$ cat config.mk
export PLATFORM = ihp-sg13g2
export DESIGN_NAME = booth_arbiter
export DESIGN_NICKNAME = d
export VERILOG_FILES = /design/src/rtl/booth_arbiter.sv
export SDC_FILE = /design/constraint.sdc
export NUM_CORES = 1
export LEC_CHECK = 0
export BUFFER_PORTS_ARGS = -buffer_cell sg13g2_buf_2
export CORE_MARGIN = 24
export CORE_UTILIZATION = 37
export CTS_BUF_LIST = sg13g2_buf_4
export DETAILED_ROUTE_END_ITERATION = 7
export GPL_ROUTABILITY_DRIVEN = 0
export GPL_TIMING_DRIVEN = 0
export PLACE_DENSITY = 0.66
export SLEW_MARGIN = 20
export SYNTH_ARGS = -nofsm -noshare
export SYNTH_HDL_FRONTEND = slang
export SYNTH_SLANG_ARGS = --single-unit
$ cat constraint.sdc
create_clock -name clk -period 3.4 [get_ports clk]
set_input_delay 0.34 -clock clk [delete_from_list [all_inputs] [get_ports clk]]
set_output_delay 0.34 -clock clk [all_outputs]
set_load 0.05 [all_outputs]
$ cat src/rtl/booth_arbiter.sv
// Round-robin arbiter sharing one voting booth; screens age before granting a timed session.
// Optional feature macro BOOTH_CANDIDATE_EN adds the candidate flag (granted age > CAND_MIN).
module booth_arbiter #(
    parameter int unsigned N_REQ        = 4,
    parameter int unsigned AGE_W        = 7,
    parameter int unsigned VOTE_MIN     = 18,
    parameter int unsigned CAND_MIN     = 30,
    parameter int unsigned BOOTH_CYCLES = 4,
    parameter int unsigned CNT_W        = 16
) (
    input  logic                   clk,
    input  logic                   rst,
    input  logic [N_REQ-1:0]       req,
    input  logic [N_REQ*AGE_W-1:0] age,
    output logic [N_REQ-1:0]       grant,
    output logic [N_REQ-1:0]       done,
    output logic [N_REQ-1:0]       reject,
    output logic                   candidate,
    output logic                   busy,
    output logic [CNT_W-1:0]       vote_cnt,
    output logic [CNT_W-1:0]       reject_cnt
);

    localparam int unsigned IdxW = (N_REQ > 1) ? $clog2(N_REQ) : 1;
    localparam int unsigned TmrW = (BOOTH_CYCLES > 1) ? $clog2(BOOTH_CYCLES) : 1;
    localparam logic [TmrW-1:0]  TmrLoad = TmrW'(BOOTH_CYCLES - 1);
    localparam logic [N_REQ-1:0] OneHot0 = N_REQ'(1);
    localparam logic [CNT_W-1:0] CntMax  = {CNT_W{1'b1}};

    typedef enum logic [1:0] {StIdle, StCheck, StBooth, StRelease} state_e;

    state_e            state_q, state_d;
    logic [IdxW-1:0]   idx_q, idx_d;
    logic [IdxW-1:0]   ptr_q, ptr_d;
    logic [TmrW-1:0]   tmr_q, tmr_d;
    logic [N_REQ-1:0]  grant_q, grant_d;
    logic [N_REQ-1:0]  done_q, done_d;
    logic [N_REQ-1:0]  reject_q, reject_d;
    logic              cand_q, cand_d;
    logic [CNT_W-1:0]  vote_q, vote_d;
    logic [CNT_W-1:0]  rej_q, rej_d;

    logic              pick_valid;
    logic [IdxW-1:0]   pick_idx;
    logic [IdxW-1:0]   scan;
    logic              req_sel;
    logic [AGE_W-1:0]  age_sel;
    logic              eligible;
    logic              cand_hit;

    // First asserted request at or above the pointer, wrapping around.
    always_comb begin
        pick_valid = 1'b0;
        pick_idx   = '0;
        scan       = '0;
        for (int unsigned i = 0; i < N_REQ; i++) begin
            scan = IdxW'((32'(ptr_q) + i) % N_REQ);
            if (!pick_valid && req[scan]) begin
                pick_valid = 1'b1;
                pick_idx   = scan;
            end
        end
    end

    always_comb begin
        req_sel = 1'b0;
        age_sel = '0;
        for (int unsigned i = 0; i < N_REQ; i++) begin
            if (idx_q == IdxW'(i)) begin
                req_sel = req[i];
                age_sel = age[i*AGE_W +: AGE_W];
            end
        end
    end

    assign eligible = 32'(age_sel) > VOTE_MIN;

`ifdef BOOTH_CANDIDATE_EN
    assign cand_hit = 32'(age_sel) > CAND_MIN;
`else
    assign cand_hit = 1'b0;
`endif

    always_comb begin
        state_d  = state_q;
        idx_d    = idx_q;
        ptr_d    = ptr_q;
        tmr_d    = tmr_q;
        grant_d  = grant_q;
        done_d   = '0;
        reject_d = '0;
        cand_d   = cand_q;
        vote_d   = vote_q;
        rej_d    = rej_q;
        unique case (state_q)
            StIdle: begin
                if (pick_valid) begin
                    idx_d   = pick_idx;
                    state_d = StCheck;
                end
            end
            StCheck: begin
                if (!req_sel) begin
                    state_d = StRelease;
                end else if (eligible) begin
                    state_d = StBooth;
                    tmr_d   = TmrLoad;
                    grant_d = OneHot0 << idx_q;
                    cand_d  = cand_hit;
                end else begin
                    state_d  = StRelease;
                    reject_d = OneHot0 << idx_q;
                    if (rej_q != CntMax) rej_d = rej_q + 1'b1;
                end
            end
            StBooth: begin
                if (!req_sel) begin
                    state_d = StRelease;
                    grant_d = '0;
                    cand_d  = 1'b0;
                end else if (tmr_q == '0) begin
                    state_d = StRelease;
                    done_d  = grant_q;
                    grant_d = '0;
                    cand_d  = 1'b0;
                    if (vote_q != CntMax) vote_d = vote_q + 1'b1;
                end else begin
                    tmr_d = tmr_q - 1'b1;
                end
            end
            StRelease: begin
                // Pointer advances past the served index whatever the outcome.
                state_d = StIdle;
                ptr_d   = (idx_q == IdxW'(N_REQ - 1)) ? '0 : idx_q + 1'b1;
            end
            default: state_d = StIdle;
        endcase
    end

    always_ff @(posedge clk or posedge rst) begin
        if (rst) begin
            state_q  <= StIdle;
            idx_q    <= '0;
            ptr_q    <= '0;
            tmr_q    <= '0;
            grant_q  <= '0;
            done_q   <= '0;
            reject_q <= '0;
            cand_q   <= 1'b0;
            vote_q   <= '0;
            rej_q    <= '0;
        end else begin
            state_q  <= state_d;
            idx_q    <= idx_d;
            ptr_q    <= ptr_d;
            tmr_q    <= tmr_d;
            grant_q  <= grant_d;
            done_q   <= done_d;
            reject_q <= reject_d;
            cand_q   <= cand_d;
            vote_q   <= vote_d;
            rej_q    <= rej_d;
        end
    end

    assign grant      = grant_q;
    assign done       = done_q;
    assign reject     = reject_q;
    assign candidate  = cand_q;
    assign busy       = (state_q != StIdle);
    assign vote_cnt   = vote_q;
    assign reject_cnt = rej_q;

endmodule

$ cat ihp-sg13g2_excerpts/config.mk
# Some lines of ihp-sg13g2/config.mk
# The design's config.mk overrides what is set with ?=.
export DONT_USE_CELLS += \
sg13g2_lgcp_1 \
sg13g2_sighold \
sg13g2_slgcp_1 \
sg13g2_dfrbp_2
export IO_PLACER_V ?= Metal2
export IO_PLACER_H ?= Metal3
export CORE_MARGIN ?= 17.5
export PLACE_DENSITY ?= 0.65
export MIN_ROUTING_LAYER    ?= Metal2
export MAX_ROUTING_LAYER    ?= Metal5
$ cat ihp-sg13g2_excerpts/tech.lef
# Some lines of ihp-sg13g2/lef/sg13g2_tech.lef
LAYER Metal2
  TYPE ROUTING ;
  DIRECTION VERTICAL ;
  PITCH 0.48 ;
  WIDTH 0.20 ;
END Metal2
LAYER Metal3
  TYPE ROUTING ;
  DIRECTION HORIZONTAL ;
  PITCH 0.42 ;
  WIDTH 0.20 ;
END Metal3
LAYER Metal4
  TYPE ROUTING ;
  DIRECTION VERTICAL ;
  PITCH 0.48 ;
  WIDTH 0.20 ;
END Metal4
LAYER Metal5
  TYPE ROUTING ;
  DIRECTION HORIZONTAL ;
  PITCH 0.42 ;
  WIDTH 0.20 ;
END Metal5
# Some lines of ihp-sg13g2/lef/sg13g2_stdcell.lef
SITE CoreSite
  CLASS CORE ;
  SIZE 0.48 BY 3.78 ;
END CoreSite
$ cat ihp-sg13g2_excerpts/setRC.tcl
# Some lines of ihp-sg13g2/setRC.tcl
# kohm/um and pF/um, for estimates until the routed wires are extracted.
set_layer_rc -layer Metal2 -resistance 2.53519E-03 -capacitance 1.69121E-04
set_layer_rc -layer Metal3 -resistance 1.54329E-03 -capacitance 1.82832E-04
set_layer_rc -layer Metal4 -resistance 6.31424E-04 -capacitance 1.66454E-04
set_layer_rc -layer Metal5 -resistance 6.84051E-04 -capacitance 8.57431E-05
set_wire_rc -signal -resistance 2.07259E-03 -capacitance 1.73072E-04
set_wire_rc -clock -resistance 2.48603E-03 -capacitance 1.44812E-04
$ cat ihp-sg13g2_excerpts/cells.lib
/* Excerpt of the cell library that the flow read, with its values unchanged. Cells: for some kinds
   of gate, the type with the most instances after synthesis. It also covers part of the worst setup
   path after layout. Some of that path's arcs have their delay table, with only the index points
   near the path's slews and loads. Where several tables fit an arc's edges, the slowest sets its
   delay; tables that set no delay on this path are left out. Further tables are examples, with
   their first few index points only. Everything else is left out. */
/* ihp-sg13g2/lib/sg13g2_stdcell_typ_1p20V_25C.lib */
library (sg13g2_stdcell_typ_1p20V_25C) {
  delay_model : table_lookup;
  capacitive_load_unit (1,pf);
  leakage_power_unit : "1pW";
  time_unit : "1ns";
  voltage_unit : "1V";
  input_threshold_pct_fall : 50;
  input_threshold_pct_rise : 50;
  nom_temperature : 25;
  nom_voltage : 1.2;
  output_threshold_pct_fall : 50;
  output_threshold_pct_rise : 50;
  slew_lower_threshold_pct_fall : 20;
  slew_lower_threshold_pct_rise : 20;
  slew_upper_threshold_pct_fall : 80;
  slew_upper_threshold_pct_rise : 80;
  operating_conditions (sg13g2_stdcell_typ_1p20V_25C) {
    process : 1;
    temperature : 25;
    voltage : 1.2;
  }
  lu_table_template (TIMING_DELAY_7x7ds1) {
    variable_1 : input_net_transition;
    variable_2 : total_output_net_capacitance;
  }
  power_lut_template (passive_POWER_7x1ds1) {
    variable_1 : input_transition_time;
  }
  cell (sg13g2_a21oi_1) {
    area : 9.072;
    pin (Y) {
      direction : "output";
      function : "!((A1*A2)+B1)";
      timing () {
        related_pin : "A2";
        timing_sense : negative_unate;
        timing_type : combinational;
        cell_fall (TIMING_DELAY_7x7ds1) {
          index_1 ("0.0186, 0.0966, 0.174");
          index_2 ("0.001, 0.0234");
          values ( \
            "0.0437264, 0.138243", \
            "0.0725252, 0.175583", \
            "0.0914559, 0.207923" \
          );
        }
      }
    }
    pin (A1) {
      direction : "input";
      capacitance : 0.00301392;
      rise_capacitance : 0.00298592;
      fall_capacitance : 0.00304192;
    }
    pin (A2) {
      direction : "input";
      capacitance : 0.00304949;
      rise_capacitance : 0.00309582;
      fall_capacitance : 0.00300316;
    }
    pin (B1) {
      direction : "input";
      capacitance : 0.00287829;
      rise_capacitance : 0.0029488;
      fall_capacitance : 0.00280779;
    }
  }
  cell (sg13g2_buf_8) {
    area : 23.5872;
    pin (X) {
      direction : "output";
      function : "A";
      timing () {
        related_pin : "A";
        timing_sense : positive_unate;
        timing_type : combinational;
        cell_rise (TIMING_DELAY_7x7ds1) {
          index_1 ("0.0966, 0.174, 0.3294, 0.6408");
          index_2 ("0.001, 0.1872, 0.312");
          values ( \
            "0.0936785, 0.167695, 0.211413", \
            "0.118276, 0.194256, 0.23788", \
            "0.153844, 0.234287, 0.277558", \
            "0.202884, 0.292883, 0.335451" \
          );
        }
      }
    }
    pin (A) {
      direction : "input";
      capacitance : 0.00856578;
      rise_capacitance : 0.00870885;
      fall_capacitance : 0.00842272;
    }
  }
  cell (sg13g2_dfrbpq_1) {
    area : 48.9888;
    cell_leakage_power : 510.516;
    pin (Q) {
      direction : "output";
      function : "IQ";
      timing () {
        related_pin : "CLK";
        timing_sense : non_unate;
        timing_type : rising_edge;
        cell_rise (TIMING_DELAY_7x7ds1) {
          index_1 ("0.0186, 0.0966, 0.174");
          index_2 ("0.001, 0.0234, 0.039");
          values ( \
            "0.156312, 0.221556, 0.264872", \
            "0.193883, 0.259702, 0.303134", \
            "0.219552, 0.28525, 0.328671" \
          );
        }
      }
    }
    pin (CLK) {
      direction : "input";
      capacitance : 0.00276968;
      rise_capacitance : 0.00296935;
      fall_capacitance : 0.00253673;
      internal_power () {
        rise_power (passive_POWER_7x1ds1) {
          index_1 ("0.0186, 0.0966, 0.174");
          values ( \
            "0.0110468, 0.0106605, 0.0106869" \
          );
        }
      }
    }
    pin (D) {
      direction : "input";
      capacitance : 0.00141962;
      rise_capacitance : 0.00140953;
      fall_capacitance : 0.00142972;
    }
    pin (RESET_B) {
      direction : "input";
      capacitance : 0.00508666;
      rise_capacitance : 0.00509659;
      fall_capacitance : 0.00507838;
    }
    ff (IQ,IQN) {
      clear : "RESET_B'";
      clocked_on : "CLK";
      next_state : "D";
    }
  }
  cell (sg13g2_mux4_1) {
    area : 38.1024;
    pin (X) {
      direction : "output";
      function : "(A0*(!S0*!S1))+(A1*(S0*!S1))+(A2*(!S0*S1))+(A3*(S0*S1))";
      timing () {
        related_pin : "S0";
        timing_sense : positive_unate;
        timing_type : combinational;
        when : "(!A2 * A3 * S1)";
        cell_rise (TIMING_DELAY_7x7ds1) {
          index_1 ("0.0966, 0.174, 0.3294, 0.6408");
          index_2 ("0.001, 0.0234");
          values ( \
            "0.158619, 0.239544", \
            "0.187564, 0.270084", \
            "0.230923, 0.317411", \
            "0.294302, 0.388551" \
          );
        }
      }
    }
    pin (A0) {
      direction : "input";
      capacitance : 0.0027824;
      rise_capacitance : 0.00282588;
      fall_capacitance : 0.00273892;
    }
    pin (A1) {
      direction : "input";
      capacitance : 0.00275974;
      rise_capacitance : 0.00280055;
      fall_capacitance : 0.00271894;
    }
    pin (A2) {
      direction : "input";
      capacitance : 0.00278105;
      rise_capacitance : 0.0028228;
      fall_capacitance : 0.0027393;
    }
    pin (A3) {
      direction : "input";
      capacitance : 0.00284281;
      rise_capacitance : 0.00288339;
      fall_capacitance : 0.00280222;
    }
    pin (S0) {
      direction : "input";
      capacitance : 0.00824878;
      rise_capacitance : 0.00983066;
      fall_capacitance : 0.0066669;
    }
    pin (S1) {
      direction : "input";
      capacitance : 0.00501805;
      rise_capacitance : 0.0050733;
      fall_capacitance : 0.0049628;
    }
  }
  cell (sg13g2_nand2_1) {
    area : 7.2576;
    cell_leakage_power : 81.2456;
    pin (Y) {
      direction : "output";
      function : "!(A*B)";
    }
    pin (A) {
      direction : "input";
      capacitance : 0.00288593;
      rise_capacitance : 0.00292764;
      fall_capacitance : 0.00284422;
    }
    pin (B) {
      direction : "input";
      capacitance : 0.00297812;
      rise_capacitance : 0.00309603;
      fall_capacitance : 0.0028602;
    }
  }
  cell (sg13g2_nand3_1) {
    area : 9.072;
    pin (Y) {
      direction : "output";
      function : "!(A*B*C)";
      timing () {
        related_pin : "C";
        timing_sense : negative_unate;
        timing_type : combinational;
        cell_fall (TIMING_DELAY_7x7ds1) {
          index_1 ("0.0186, 0.0966, 0.174");
          index_2 ("0.001, 0.0234, 0.039");
          values ( \
            "0.0571511, 0.192513, 0.285443", \
            "0.0828929, 0.223763, 0.317191", \
            "0.099889, 0.250183, 0.344842" \
          );
        }
      }
    }
    pin (A) {
      direction : "input";
      capacitance : 0.00287977;
      rise_capacitance : 0.00291574;
      fall_capacitance : 0.0028438;
    }
    pin (B) {
      direction : "input";
      capacitance : 0.00300949;
      rise_capacitance : 0.00311491;
      fall_capacitance : 0.00290407;
    }
    pin (C) {
      direction : "input";
      capacitance : 0.00297917;
      rise_capacitance : 0.00310025;
      fall_capacitance : 0.00285809;
    }
  }
  cell (sg13g2_nor2_1) {
    area : 7.2576;
    cell_leakage_power : 82.9235;
    pin (Y) {
      direction : "output";
      function : "!(A+B)";
    }
    pin (A) {
      direction : "input";
      capacitance : 0.00304068;
      rise_capacitance : 0.00301218;
      fall_capacitance : 0.00306918;
    }
    pin (B) {
      direction : "input";
      capacitance : 0.00291906;
      rise_capacitance : 0.00299277;
      fall_capacitance : 0.00284534;
    }
  }
  cell (sg13g2_nor3_2) {
    area : 16.3296;
    pin (Y) {
      direction : "output";
      function : "!(A+B+C)";
      timing () {
        related_pin : "A";
        timing_sense : negative_unate;
        timing_type : combinational;
        cell_rise (TIMING_DELAY_7x7ds1) {
          index_1 ("0.0966, 0.174");
          index_2 ("0.001, 0.0468");
          values ( \
            "0.0948904, 0.301871", \
            "0.109775, 0.323608" \
          );
        }
      }
    }
    pin (A) {
      direction : "input";
      capacitance : 0.00575969;
      rise_capacitance : 0.00569391;
      fall_capacitance : 0.00582547;
    }
    pin (B) {
      direction : "input";
      capacitance : 0.0057518;
      rise_capacitance : 0.00575015;
      fall_capacitance : 0.00575344;
    }
    pin (C) {
      direction : "input";
      capacitance : 0.00557185;
      rise_capacitance : 0.00574315;
      fall_capacitance : 0.00540054;
    }
  }
  cell (sg13g2_xnor2_1) {
    area : 14.5152;
    cell_leakage_power : 194.767;
    pin (Y) {
      direction : "output";
      function : "!(A^B)";
    }
    pin (A) {
      direction : "input";
      capacitance : 0.00562179;
      rise_capacitance : 0.00565498;
      fall_capacitance : 0.0055886;
    }
    pin (B) {
      direction : "input";
      capacitance : 0.00508831;
      rise_capacitance : 0.00510961;
      fall_capacitance : 0.00506701;
    }
  }
}
Yosys cells after proc, flatten, opt, wreduce, memory -nomap -nowiden
Index checks and enable logic that the tools add are counted.

cells by class
  $add $sub $neg = 7
  order comparisons = 5
  equality and inequality tests = 14
  shift operators = 1
  muxes and demuxes = 52
  bitwise logic cells = 1
  reduce and logical (&&, ||, !) cells = 17

operators with widths
  operator                                                     number
  2-to-1 mux 4 bit                                             10
  adder 16 x 1 -> 16 bit (second input constant)               2
  inequality test 16 bit (second input constant)               2
  2-to-1 mux 7 bit                                             4
  2-to-1 mux 2 bit                                             12
  2-to-1 mux 1 bit                                             18
  less-than comparator 2 x 3 -> 1 bit (second input constant)  4
  AND reduction 4 bit                                          3
  inequality test 2 bit (second input constant)                5
  binary-select mux 1 bit (select 2 bit)                       4
  == test 2 bit (second input constant)                        4
  one-hot mux 2 bit (4 select lines)                           1
  one-hot mux 4 bit (2 select lines)                           1
  > comparator 7 x 5 -> 1 bit (second input constant)          1
  zero test 2 bit                                              3
  AND reduction 5 bit                                          1
  adder 2 x 1 -> 2 bit (second input constant)                 2
  adder 2 bit (second input constant)                          2
  == test 2 x 1 -> 1 bit (second input constant)               2
  one-hot mux 2 bit (2 select lines)                           1
  AND reduction 2 bit                                          2
  nonzero test 2 bit                                           2
  left shift 1 x 2 -> 4 bit (first input constant)             1
  logical AND 1 bit                                            3
  5 further kinds                                              7

word-level totals
  bits in registers = 53
  bits of input ports = 34
  output and inout port bits = 46
  logic and storage cells = 107

Longest topological paths before layout
  depth in word-level cells = 14
  depth in mapped cells = 8

Worst setup path after synthesis
OpenSTA, ideal clock, no wires.

  path kind = flip-flop to flip-flop
  from = reg rej_q[1] (netlist: reject_cnt[1])
  to = reg rej_q[2] (netlist: reject_cnt[2])
  arrival time = 1.307 ns
  data required time = 3.268 ns
  path slack = 1.961 ns
  cell stages (with the launch flop) = 9
  cells stage by stage = dfrbpq_1 > and4_1 > and4_1 > buf_2 > and4_1 > nor3_2 > buf_8 > nand3_1 > xnor2_1

between the ends
  cells in the longest elaborated chain, start to end = 2

ends and longest elaborated chain
  item                                                            line  source
  from (decl)                                                     41    logic [CNT_W-1:0] rej_q, rej_d;
  from (signal assigned)                                          162   rej_q <= rej_d;
  branches (longest 2 deep; another with adder 16 x 1 -> 16 bit)  n/a

Several ways; the timed one is not identified.
A chain may end at the register's enable or synchronous reset.

Final worst setup path
  from = reg idx_q[1]
  to = reg rej_q[9] (netlist: reject_cnt[9])

between the ends
  cells in the longest elaborated chain, start to end = 8

ends and longest elaborated chain
  item                             line  source
  from (decl)                      33    logic [IdxW-1:0] idx_q, idx_d;
  from (signal assigned)           154   idx_q <= idx_d;
  zero test 2 bit                  69    if (idx_q == IdxW'(i)) begin
  2-to-1 mux 7 bit (4 in series)   69
  > comparator 7 x 5 -> 1 bit      76    assign eligible = 32'(age_sel) > VOTE_MIN;
  inverter 1 bit (no line)         n/a
  AND reduction 4 bit (no line) *  n/a

Every way passes the cells marked *; elsewhere a longest branch is shown, timed or not.

Use of the excerpt's cells after synthesis
instances and area
  library cell      number  area of all instances (um2)
  dfrbpq_1          52      2547.4
  nor2_1            24      174.2
  nand2_1           23      166.9
  xnor2_1           20      290.3
  nand3_1           14      127.0
  a21oi_1           11      99.8
  mux4_1            5       190.5
  buf_8             2       47.2
  nor3_2            2       32.7
  other types (21)  87      929.0
  total             240     4604.9

Worst setup path after layout, arc by arc
Loads are pin plus wire capacitance. Wire resistance can move a delay away from a plain table lookup.

start of the path
  path kind = flip-flop to flip-flop
  clock arrival at the launching flip-flop = 0.2259 ns

arc by arc
  library cell  pins      transitions   wire delay to the input (ns)  slew at the input (ns)  load (pF)  arc delay (ns)  arrival at the output (ns)
  dfrbpq_1      CLK -> Q  rise -> rise  0.0000                        0.0457                  0.0230     0.2334          0.4593
  buf_8         A -> X    rise -> rise  0.0002                        0.0997                  0.0165     0.1008          0.5603
  buf_1         A -> X    rise -> rise  0.0002                        0.0254                  0.0644     0.2318          0.7923
  mux4_1        S0 -> X   rise -> rise  0.0019                        0.2662                  0.0094     0.2452          1.0395
  a21oi_1       A2 -> Y   rise -> fall  0.0001                        0.0622                  0.0164     0.1280          1.1676
  nor3_2        A -> Y    fall -> rise  0.0002                        0.1133                  0.0387     0.2691          1.4369
  buf_8         A -> X    rise -> rise  0.0010                        0.2701                  0.0111     0.1446          1.5825
  buf_1         A -> X    rise -> rise  0.0001                        0.0315                  0.0387     0.1633          1.7459
  nand3_1       C -> Y    rise -> fall  0.0006                        0.1627                  0.0060     0.1303          1.8768
  xnor2_1       B -> Y    fall -> fall  0.0000                        0.0890                  0.0048     0.1166          1.9934

end of the path
  arrival time = 1.9935 ns
  data required time = 3.5118 ns
  path slack = 1.5183 ns

==> impl_results.md <==
- Status: complete, no violations
- Type of the tightest min-delay check: flop to flop
- WL/cell: 27.2 um
- Metal4 usage: 0.00105
- Row count: 28
- CTS Buf Count: 9
- Die ar.: 0.0255 mm2
- Sequential power share: 0.603
- Die Ht: 160 um
- CP Launch Point: idx_q[1]
- Placed cells: 332
- Ys Warns: 1
- Reg clk slew, reported paths: approximately 0.050 ns
- Total congestion overflow: 0
- Seq cells post-synth: 52
- Setup CP Type: flop to flop
- Max_cap viols: 0
- Cell internal pwr: between 1 and 1.5 mW
- Worst-case clock buffer depth: 2
- N_taps: 0
- Overall Global Routing Usage: 0.0504
- Endpoints failing setup: 0
- R2r startpoint: idx_q[1]
- Metal3 usage: 0.0926
- Port buffer count: 78
- Clock Skew: 0.00486 ns
- Slew @ Worst Pin: 0.305 ns
- Vias in the first global route: 2,168
- CTS tree: done
- Share of layout cells above drive strength 1: 0.275
- Slew HR: 0.878
- Tcrit/Tclk final: 0.553
- Sequential fraction of the synthesis area: 0.553
- Area Overhead vs Synth: 20.9%
- Final nets: approximately 380
- Synth Net Count: 274
- Psw: 0.426 mW
- Hold-fix buffers, CTS: 0
- Min Clock Period, post-route: around 1.9 ns
- Final Hold Viols: 0
- Clock Power Share: 0.137
- R2r endpoint: reject_cnt[9]
- Final wirelength: 9.38 mm
- Fmax: 531 MHz
- DR vias: 2,018
- Fill cells: 696
- Ant. Diodes: 0
- R2R cell count: 9
- Core Box Area: approximately 0.012 mm2
- Most crowded layer after global routing: Metal2
- Drt first-iter violations: 125
- Synth unique cells: 30
- Vias/cell: slightly below 6
- Pin count of the biggest net entering global routing: 9
- Setup bufs post-CTS: 0
- Dpl hpwl: 7.50 mm
- Final design utilization: 0.472
- CTS resizes: 0
- First-pass GRT wire length: 14.5 mm
- Worst setup path end: reject_cnt[9]
- ANT nets after route: 0
- Switching Fraction: 0.255
- Synth area leader: dfrbpq_1
- Initial core utilization: 0.391
- Final std cells w/o fill: ~350
- R2r setup slk: ~1.5 ns
- H-tree levels: 3
- Die W: 160 um
- Share of the synthesized area in the top cell type: 0.553
- Worst-Skew Late Latency: about 0.23 ns
- Initial antenna violation count: 0
- Maximum vdd drop: ~2.0 mV
- Leakage: 417 nW
- Required @ worst endpoint: 3.51 ns
- Ports: 80
- Predominant post-synthesis flop cell: dfrbpq_1
- Combinational share of power: 0.260
- Root Driver: buf_4
- Gate count of the mapped netlist: 240
- Drt drc: 0
- CP max FO: 8
- GRT Metal2 Usage: 0.109
- Slew Limit Fails: 0
- Max-fanout violation count: 0
- Worst Setup End Kind: flop
- Syn avg cell area: 19.2 um2
- RSZ-0062 raised after global routing: no
- Crit path DAT: about 2 ns
- Mapped Area: 0.00460 mm2
- Initial DRT Pass Iterations: 4
- Synth top area cells: dfrbpq_1 (55%), xnor2_1 (6.3%), mux4_1 (4.1%)
- Final setup TNS: 0 ns
- Power per cell area: 300 mW/mm2
- CTS sink cnt: between 50 and 60
- Crit start category: flop
## Yosys cell counts, types with 8 or more instances
library cell	instances
dfrbpq_1	52
nor2_1	24
nand2_1	23
xnor2_1	20
nand3_1	14
nand2b_1	12
a21oi_1	11
o21ai_1	11
nand4_1	9
and2_1	8
inv_1	8
## through the flow
step	hold WS (ns)	setup WS (ns)	cell area [um2]	power, mW
after floorplan	0.278	1.94	4600	1.33
after global placement	0.280	1.55	5310	1.44
after detailed placement	0.283	1.49	5410	1.46
final	0.294	1.52	5570	1.67
after global routing	0.318	1.30	5570	1.75
after CTS	0.296	1.47	5570	1.68
## cells by family (layout without fill, tap and decap cells)
family | count (synthesis) | in the layout | share of synthesized area
other | 1 | 1 | 0.00158
AO/OA/AOI/OAI | 27 | 27 | 0.0579
AND/OR/NAND/NOR | 113 | 113 | 0.225
XOR/XNOR | 24 | 24 | 0.0757
multiplexers | 10 | 10 | 0.0611
buffers and inverters | 13 | 118 | 0.0252
flip-flops | 52 | 52 | 0.553
## flip-flops by register name (all words and copies together) (netlist names)
| register | flops |
|---|---|
| done | 4 |
| grant | 4 |
| idx_q | 2 |
| ptr_q | 2 |
| reject | 4 |
| reject_cnt | 16 |
| state_q | 2 |
| tmr_q | 2 |
| vote_cnt | 16 |
## worst max-delay path: stages (launching register included)
cell and delay, ns:
dfrbpq_1 0.23, buf_8 0.10, buf_1 0.23, mux4_1 0.25
a21oi_1 0.13, nor3_2 0.27, buf_8 0.14, buf_1 0.16
nand3_1 0.13, xnor2_1 0.12
## area by class of cell
cell class              instances  area (um2)  area share
plain buffers                   5        72.6      0.0130
clock buffers                   9         131      0.0235
multi-input cells             174        1930       0.347
clock inverters                 4        21.8     0.00391
repair buffers                 92         809       0.145
tie cells                       1        7.26     0.00130
inverters                       8        43.5     0.00782
flip-flops and latches         52        2550       0.458
## how the worst min path moves through the flow
stage,start,endpoint,slack (ns),cells past startpoint
floorplan,tmr_q[1],tmr_q[1],0.28,2
global placement,vote_cnt[4],vote_cnt[4],0.28,1
detailed placement,vote_cnt[4],vote_cnt[4],0.28,1
CTS,vote_cnt[4],vote_cnt[4],0.30,1
global route,reject_cnt[10],reject_cnt[10],0.32,1
finish,vote_cnt[4],vote_cnt[4],0.29,1
## power groups by stage
stage / combinational [mW] / clock (mW) / sequential (mW)
global placement: 0.421 / 0 / 1.02
detailed placement: 0.437 / 0 / 1.02
floorplan: 0.262 / 0 / 1.07
CTS: 0.438 / 0.238 / 1.01
finish: 0.434 / 0.229 / 1.01
global route: 0.478 / 0.260 / 1.02
## cells in the final DEF (no fill, tap or decap), types with 2 or more instances in the layout
master     n
buf_4      9
and3_1     3
nor2_1    24
nor3_2     2
dfrbpq_1  52
or3_1      3
nor3_1     2
o21ai_1   11
buf_8      2
xnor2_1   20
and4_1     5
a221oi_1   2
mux2_1     5
and2_1     8
a21o_1     3
inv_1     12
or2_1      2
nand4_1    9
mux4_1     5
nand2b_1  12
nand2_1   23
nand3_1   14
buf_2     80
xor2_1     4
a21oi_1   11
buf_1     15
nor2b_1    3
## layer usage
layer / share of wire / wire length (um)
Metal4: 0.017 / 159
Metal2: 0.45 / 4230
Metal5: 0.00032 / 3
Metal3: 0.53 / 4990
Power figures use the tool's default switching activity.
